==> src/rtl/multi_key_typematic_decoder.sv <==
// multi_key_typematic_decoder: tracks NUM_KEYS PS/2 key codes with edge, toggle and auto-repeat outputs
// Ports: clk/resetN (async active-low); keyCode/make/brakee from the keyboard interface;
// repeatEnable gates the typematic engine; per-key keyIsPressed, keyRisingEdgePulse,
// keyFallingEdgePulse, keyToggle and keyRepeatPulse; anyKeyPressed; lastKeyIndex/lastKeyValid.
module multi_key_typematic_decoder #(
  parameter int NUM_KEYS = 4,
  parameter logic [NUM_KEYS*9-1:0] KEY_CODES = {9'h172, 9'h174, 9'h16B, 9'h175},
  parameter int REPEAT_DELAY = 25_000_000,
  parameter int REPEAT_PERIOD = 5_000_000,
  localparam int IDXW = NUM_KEYS > 1 ? $clog2(NUM_KEYS) : 1
) (
  input  logic                clk,
  input  logic                resetN,
  input  logic [8:0]          keyCode,
  input  logic                make,
  input  logic                brakee,
  input  logic                repeatEnable,
  output logic [NUM_KEYS-1:0] keyIsPressed,
  output logic [NUM_KEYS-1:0] keyRisingEdgePulse,
  output logic [NUM_KEYS-1:0] keyFallingEdgePulse,
  output logic [NUM_KEYS-1:0] keyToggle,
  output logic [NUM_KEYS-1:0] keyRepeatPulse,
  output logic                anyKeyPressed,
  output logic [IDXW-1:0]     lastKeyIndex,
  output logic                lastKeyValid
);
  localparam int MAXC = REPEAT_DELAY > REPEAT_PERIOD ? REPEAT_DELAY : REPEAT_PERIOD;
  localparam int CNTW = $clog2(MAXC);
  localparam logic [CNTW-1:0] DELAY_LAST = CNTW'(REPEAT_DELAY - 1);
  localparam logic [CNTW-1:0] PERIOD_LAST = CNTW'(REPEAT_PERIOD - 1);

  typedef enum logic [1:0] {IDLE, DELAY, REPEAT} stateT;

  stateT state, stateNext;
  logic [CNTW-1:0] cnt, cntNext;
  logic [NUM_KEYS-1:0] pressed, pressedNext, pressedD, rise;
  logic [IDXW-1:0] riseIdx;
  logic atTerm, trackedPressed;

  assign rise = pressed & ~pressedD;
  assign keyIsPressed = pressed;
  assign keyRisingEdgePulse = rise;
  assign keyFallingEdgePulse = ~pressed & pressedD;
  assign anyKeyPressed = |pressed;
  // The tracked key is always the last pressed one: a rise with repeatEnable low aborts the FSM anyway.
  assign trackedPressed = pressed[lastKeyIndex];
  assign atTerm = (state == DELAY && cnt == DELAY_LAST) || (state == REPEAT && cnt == PERIOD_LAST);
  assign keyRepeatPulse = NUM_KEYS'(atTerm && trackedPressed && repeatEnable) << lastKeyIndex;

  // Release wins over press when both strobes arrive together; duplicate codes update every match.
  always_comb begin
    pressedNext = pressed;
    for (int i = 0; i < NUM_KEYS; i++)
      if (keyCode == KEY_CODES[9*i +: 9]) pressedNext[i] = brakee ? 1'b0 : make ? 1'b1 : pressed[i];
  end

  // Lowest rising index wins: scan downward so the last hit is the smallest.
  always_comb begin
    riseIdx = '0;
    for (int i = NUM_KEYS - 1; i >= 0; i--)
      if (rise[i]) riseIdx = IDXW'(i);
  end

  always_comb begin
    stateNext = state;
    cntNext = cnt;
    if (|rise && repeatEnable) begin
      stateNext = DELAY;
      cntNext = '0;
    end else if (state != IDLE && !(trackedPressed && repeatEnable)) begin
      stateNext = IDLE;
      cntNext = '0;
    end else if (state == DELAY) begin
      stateNext = atTerm ? REPEAT : DELAY;
      cntNext = atTerm ? '0 : cnt + 1'b1;
    end else if (state == REPEAT) begin
      cntNext = atTerm ? '0 : cnt + 1'b1;
    end
  end

  always_ff @(posedge clk or negedge resetN) begin
    if (!resetN) begin
      pressed <= '0;
      pressedD <= '0;
      keyToggle <= '0;
      lastKeyIndex <= '0;
      lastKeyValid <= 1'b0;
      state <= IDLE;
      cnt <= '0;
    end else begin
      pressed <= pressedNext;
      pressedD <= pressed;
      keyToggle <= keyToggle ^ rise;
      if (|rise) begin
        lastKeyIndex <= riseIdx;
        lastKeyValid <= 1'b1;
      end
      state <= stateNext;
      cnt <= cntNext;
    end
  end
endmodule

==> config.mk <==
export PLATFORM = ihp-sg13g2
export DESIGN_NAME = multi_key_typematic_decoder
export DESIGN_NICKNAME = d
export VERILOG_FILES = /design/src/rtl/multi_key_typematic_decoder.sv
export SDC_FILE = /design/constraint.sdc
export NUM_CORES = 1
export LEC_CHECK = 0
export ABC_AREA = 1
export BUFFER_PORTS_ARGS = -buffer_cell sg13g2_buf_4
export CORE_MARGIN = 20
export CORE_UTILIZATION = 56
export DETAILED_ROUTE_END_ITERATION = 10
export PLACE_DENSITY = 0.87
export SLEW_MARGIN = 40
export SYNTH_ARGS = -nofsm -noshare
export SYNTH_HDL_FRONTEND = slang
export SYNTH_SLANG_ARGS = --single-unit
==> constraint.sdc <==
create_clock -name clk -period 1.5 [get_ports clk]
set_input_delay 0.15 -clock clk [delete_from_list [all_inputs] [get_ports clk]]
set_output_delay 0.15 -clock clk [all_outputs]
set_load 0.1 [all_outputs]
==> results of run 1 <==
==> routing by layer <==
layer,global-route usage [%],vias to the layer above
Metal4,0.0308,0
Metal5,0,-
Metal1,-,1081
Metal2,19.0,908
Metal3,10.3,107
==> synthesized netlist by cell type <==
cell type,count,area [sq um]
and4_1,1,14.5
inv_1,38,207
buf_2,1,9.07
buf_4,1,14.5
a221oi_1,1,14.5
nor3_2,1,16.3
nand2b_1,6,54.4
and2_1,3,27.2
xor2_1,4,58.1
nand2_2,4,43.5
inv_2,4,29.0
nand4_1,8,87.1
nand3_1,15,136
nor2b_1,13,118
nor2_2,6,65.3
dfrbpq_1,42,2060
nor2b_2,1,12.7
nor4_1,3,32.7
nor2_1,31,225
nand2_1,39,283
nor3_1,15,136
a22oi_1,1,10.8
a21oi_1,16,145
o21ai_1,9,81.6
==> worst paths after layout <==
check / from / end / slack, ns / cells after the start
max: cnt[1]$_DFFE_PN0P_ / cnt[13]$_DFFE_PN0P_ / -0.14 / 16
min reg2reg: keyIsPressed[3]$_DFFE_PN0P_ / pressedD[3]$_DFF_PN0_ / 0.24 / 0
min: brakee / keyIsPressed[2]$_DFFE_PN0P_ / 0.09 / 2
max reg2reg: cnt[1]$_DFFE_PN0P_ / cnt[13]$_DFFE_PN0P_ / -0.14 / 16
min in group asynchronous: resetN / cnt[24]$_DFFE_PN0P_ / 0.13 / 1
max in group asynchronous: resetN / cnt[4]$_DFFE_PN0P_ / 0.96 / 3
==> report_power, final <==
part | total [W] | internal [W] | switching (W)
sequential | 0.00179 | 0.00171 | 0.0000800
combinational | 0.00107 | 0.000345 | 0.000727
clock | 0.000484 | 0.000232 | 0.000252
total | 0.00335 | 0.00229 | 0.00106
==> registers in the layout (all words and copies together), names as in the netlist <==
name,count
cnt,25
keyToggle,4
lastKeyIndex,2
lastKeyValid,1
pressedD,4
keyIsPressed,4
state,2
==> logic make-up (layout without fill, tap and decap cells) <==
family / Yosys count / after routing / share of synthesized area (%)
compound gates: 27 / 27 / 6.50
xor+xnor: 4 / 4 / 1.50
buf+inv: 44 / 145 / 6.69
flops: 42 / 42 / 53.0
simple gates: 146 / 146 / 32.3
==> critical path: stages (launching register included) <==
cell and delay, ns:
dfrbpq_2 0.19, nand2_2 0.05, inv_2 0.04, nand2_2 0.05, nor2_2 0.07, nand2_2 0.07, nor2_2 0.07, buf_2 0.09
nand2_2 0.05, buf_1 0.09, inv_2 0.04, nand3_1 0.14, nor2_2 0.10, nand3_1 0.16, nor2b_1 0.12, nor2_1 0.07
nor3_1 0.10
==> through the flow <==
stage                     TNS, ns  util, %  hold WS [ns]  setup slack (ns)
after floorplan             -2.51        -         0.231            -0.221
after global placement          0     70.3         0.233            0.0594
after detailed placement  -0.0233     70.3         0.236           -0.0143
after CTS                 -0.0832     76.2        0.0804           -0.0346
after global routing        -3.80     79.6        0.0636            -0.279
final                      -0.986     79.6        0.0858            -0.135
==> what timing repair did <==
item                       CTS  global route
setup endpoints to repair   10            23
setup buffers               19            12
pin swaps                   10            19
cloned                       0             0
gates resized for setup     19            32
==> layout make-up <==
| type | count | area, sq um |
|---|---|---|
| fillers | 269 | 1350 |
| flip-flops and latches | 42 | 2090 |
| repair buffers | 88 | 974 |
| multi-input cells | 177 | 1750 |
| clock buffers | 9 | 131 |
| clock inverters | 6 | 32.7 |
| inverters | 42 | 270 |
==> results.toml, run 1 <==
[placement]
io_buffers = 37
place_area_sq_um = 4630
dpl.hpwl_microns = 5870
place_inst = 318
place_congestion = 0.530

[power]
power.leakage_nw = 124
power.total_w = 0.00335
power.density_nw_per_um2 = 638
ir_drop_mv = 8.39

[sta]
setup_ws_ns = -0.135
finalHoldViolations = 0
slew_headroom_pct = 91.2
worst_slew_pin_slew_ns = 0.219
finalClockSkew_ns = 0.00721
slew_viol_final = 0
setup_viol = 18
post-route-period-util_pct = 109
drv_fanout = 0
min_period_ns = 1.64
rsz0062_at_grt = "true"
max_freq_mhz = 611

[setup_path]
critPathMaxFanout = 3
critical_path_arrival_ns = 1.73
cp-start-kind = "flip-flop"
path_class = "flip-flop to flip-flop"
cp-end-kind = "flip-flop"
crit_required_ns = 1.60

[global_route]
overflow = 0
track_usage_pct = 7.04
grt_antenna_before_repair = 0
grt_max_degree = 9
grt_pass1_vias = 2036
grt_pass1_wl_microns = 12100

[floorplan]
core_area_sq_um = 6590
io_pins = 38
initial_core_util_pct = 58.8
row_count = 21
die_area_sq_um = 15200
n_tap_cell = 0
dieWidth_microns = 123
dieHeight_microns = 123

[logic_synthesis]
synth_nets = 277
synthesis.area_sq_um = 3880
ys_warn_count = 1
ys_seq_area_share_pct = 53.0
synth_cell_types = 24
ys_seq_elements = 42
syn_area_per_cell_sq_um = 14.7
synth_cells = 263

[finish]
final_common_cell = "buf_1"
fin_area_sq_um = 5250
syn_to_final_growth_pct = 35.2
layout.cells.non_filler = 364
drive_above_1_share_pct = 36.0
insertedDiodeCount = 0
final_nets = 374
layout_common_cells = "buf_1 (45), buf_4 (43), inv_1 (37)"

[drt]
drtIter0Drc = 129
remaining_drc_errors = 0
vias = 2096
highest_layer = "Metal4"
wl_per_cell_microns = 22.8
drt-total-wl_microns = 8300
metal3_length_microns = 3220
metal4_length_microns = 520
ant_nets = 0
viasPerCell = 5.76
metal2Wirelength_microns = 4550
drt_pre_antenna_iters = 4

[status]
failed_checks = "negative setup slack"
status = "finished with violations"

[clock_tree]
cts_htree_levels = 3
clockBufferDepth = 2
cts_sinks = 42
cts.clk_slew.worst_paths_ns = 0.05
clock_latency_ns = 0.23
cts_root_buffer = "buf_4"
cts_buffers = 9
cts_tree = "built"
cts.hold.buffers_added = 0

[worst_hold_path]
hp-class = "input pin to flip-flop"

[flow_run]
cap_violations = 0
No activity file was read; power rests on OpenSTA's default activity.
==> inputs of run 2 (changes only) <==
--- a/config.mk
+++ b/config.mk
@@ -8,9 +8,9 @@
 export ABC_AREA = 1
 export BUFFER_PORTS_ARGS = -buffer_cell sg13g2_buf_4
 export CORE_MARGIN = 20
-export CORE_UTILIZATION = 56
+export CORE_UTILIZATION = 44
 export DETAILED_ROUTE_END_ITERATION = 10
-export PLACE_DENSITY = 0.87
+export PLACE_DENSITY = 0.72
 export SLEW_MARGIN = 40
 export SYNTH_ARGS = -nofsm -noshare
 export SYNTH_HDL_FRONTEND = slang
==> results.toml, run 2 (synthesized netlist as in run 1, its figures left out) <==
[floorplan]
die_area_sq_um = 17900
core_area_sq_um = 8490
row_count = 24
dieHeight_microns = 134
initial_core_util_pct = 45.7
n_tap_cell = 0
dieWidth_microns = 134
io_pins = 38

[sta]
worst_slew_pin_slew_ns = 0.222
slew_headroom_pct = 91.2
drv_fanout = 0
finalSetupTns_ns = -0.0392
slew_viol_final = 0
setup_ws_ns = -0.0204
post-route-period-util_pct = 101
setup_viol = 4
fin_hold_ws_ns = 0.0815
min_period_ns = 1.52
finalClockSkew_ns = 0.00445
finalHoldViolations = 0
rsz0062_at_grt = "true"
max_freq_mhz = 658

[global_route]
grt_max_degree = 9
track_usage_pct = 6.47
grt_pass1_vias = 2093
grt_pass1_wl_microns = 12700
grt_antenna_before_repair = 0
overflow = 0

[drt]
wl_per_cell_microns = 21.7
drt_pre_antenna_iters = 4
viasPerCell = 5.52
metal3_length_microns = 3400
vias = 2042
drtIter0Drc = 100
drt-total-wl_microns = 8030
metal2Wirelength_microns = 4410
ant_nets = 0
remaining_drc_errors = 0
metal4_length_microns = 216

[setup_path]
r2r_cells = 14
critPathMaxFanout = 3
r2r_end = "cnt[20]$_DFFE_PN0P_"
crit_chain = "nor4_2 -> nand3_1 -> nor2_2 -> nand3_1 -> inv_1 -> nand2b_1 -> nand2b_2 -> nor2_2 -> buf_8"
crit-reg2reg-launch = "cnt[0]$_DFFE_PN0P_"
reg2reg_slack_ns = 0.02
critPathSlowestCell = "dfrbpq_2"
critical_path_arrival_ns = 1.37
slowest_delay_ns = 0.21
cp-start-kind = "flip-flop"
path_class = "flip-flop to primary output"
crit_required_ns = 1.35
cp-end-kind = "primary output"

[clock_tree]
cts_root_buffer = "buf_4"
cts_sinks = 42
cts_htree_levels = 3
clockBufferDepth = 2
cts_buffers = 9
cts.clk_slew.worst_paths_ns = 0.04
clock_latency_ns = 0.24
cts_tree = "built"
cts.hold.buffers_added = 0

[finish]
fillerInstances = 451
syn_to_final_growth_pct = 36.9
drive_above_1_share_pct = 37.6
layout_common_cells = "buf_1 (47), buf_4 (42), inv_1 (36)"
fin_area_sq_um = 5310
insertedDiodeCount = 0
utilization_pct = 62.5
final_nets = 379
multi_input_area_sq_um = 1750
largest_reg_flops = 25
max_flop_register = "cnt"
final_common_cell = "buf_1"
register_area_sq_um = 2090

[worst_hold_path]
hold_path_depth = 2
holdPathEnd = "keyIsPressed[0]$_DFFE_PN0P_"
min_from = "brakee"
hp-class = "input pin to flip-flop"

[status]
failed_checks = "negative setup slack"
status = "finished with violations"

[flow_run]
cap_violations = 0

[placement]
place_area_sq_um = 4620
io_buffers = 37
place_congestion = 0.524
dpl.hpwl_microns = 5600

[power]
power.leakage_nw = 232
ir_drop_mv = 9.67
power.density_nw_per_um2 = 629
[run 2: changes by cell type in the layout (fill, tap and decap cells not counted), sizes merged]
cell and delta:
buf +6
[run 2: area by class of cell]
type	count	share of cell area [%]
Sequential cell	42	39.4
Multi-Input combinational cell	177	33.0
Timing Repair Buffer	93	19.3
Inverter	42	5.06
Clock buffer	10	2.60
Clock inverter	6	0.615
[run 2: worst max-delay path: cells and delay by family, from the launching register on]
family	cells	cell delay (ns)
simple gates	7	0.76
flops	1	0.21
buf+inv	2	0.18
[run 2: how the worst max path moves through the flow]
| stage | from | end | slack (ns) | depth (start not counted) |
|---|---|---|---|---|
| after floorplan | keyIsPressed[3]$_DFFE_PN0P_ | cnt[24]$_DFFE_PN0P_ | -0.22 | 12 |
| after global placement | cnt[0]$_DFFE_PN0P_ | cnt[14]$_DFFE_PN0P_ | 0.07 | 14 |
| after detailed placement | cnt[0]$_DFFE_PN0P_ | cnt[15]$_DFFE_PN0P_ | -0.01 | 14 |
| after CTS | cnt[24]$_DFFE_PN0P_ | keyRepeatPulse[2] | -0.02 | 10 |
| after global routing | cnt[1]$_DFFE_PN0P_ | keyRepeatPulse[1] | -0.14 | 12 |
| final | cnt[6]$_DFFE_PN0P_ | keyRepeatPulse[1] | -0.02 | 9 |
[run 2: per-stage QoR]
step	setup WS [ns]	power, W	cells
after floorplan	-0.221	0.00250	263
after global routing	-0.144	0.00347	370
after CTS	-0.0232	0.00328	362
final	-0.0204	0.00334	370
after global placement	0.0660	0.00274	317
after detailed placement	-0.0138	0.00276	317
[run 2: where the power goes]
| part | switching (W) | internal, W |
|---|---|---|
| Clock | 0.000272 | 0.000240 |
| Combinational | 0.000715 | 0.000328 |
| Sequential | 0.0000795 | 0.00171 |
[run 2: timing repair]
action	4_1_cts	5_1_grt
resized for setup	24	34
hold endpoints to repair	0	0
endpoints found under the setup margin	6	25
setup buffers	29	13
pin swaps	11	20
[run 2: metal layers]
metal | share of wire (%) | GRT usage, % | vias to the layer above
Metal1 | - | - | 1089
Metal2 | 55 | 16.7 | 913
Metal3 | 42 | 9.77 | 40
Metal4 | 2.7 | 0.348 | 0
Metal5 | 0 | 0 | -
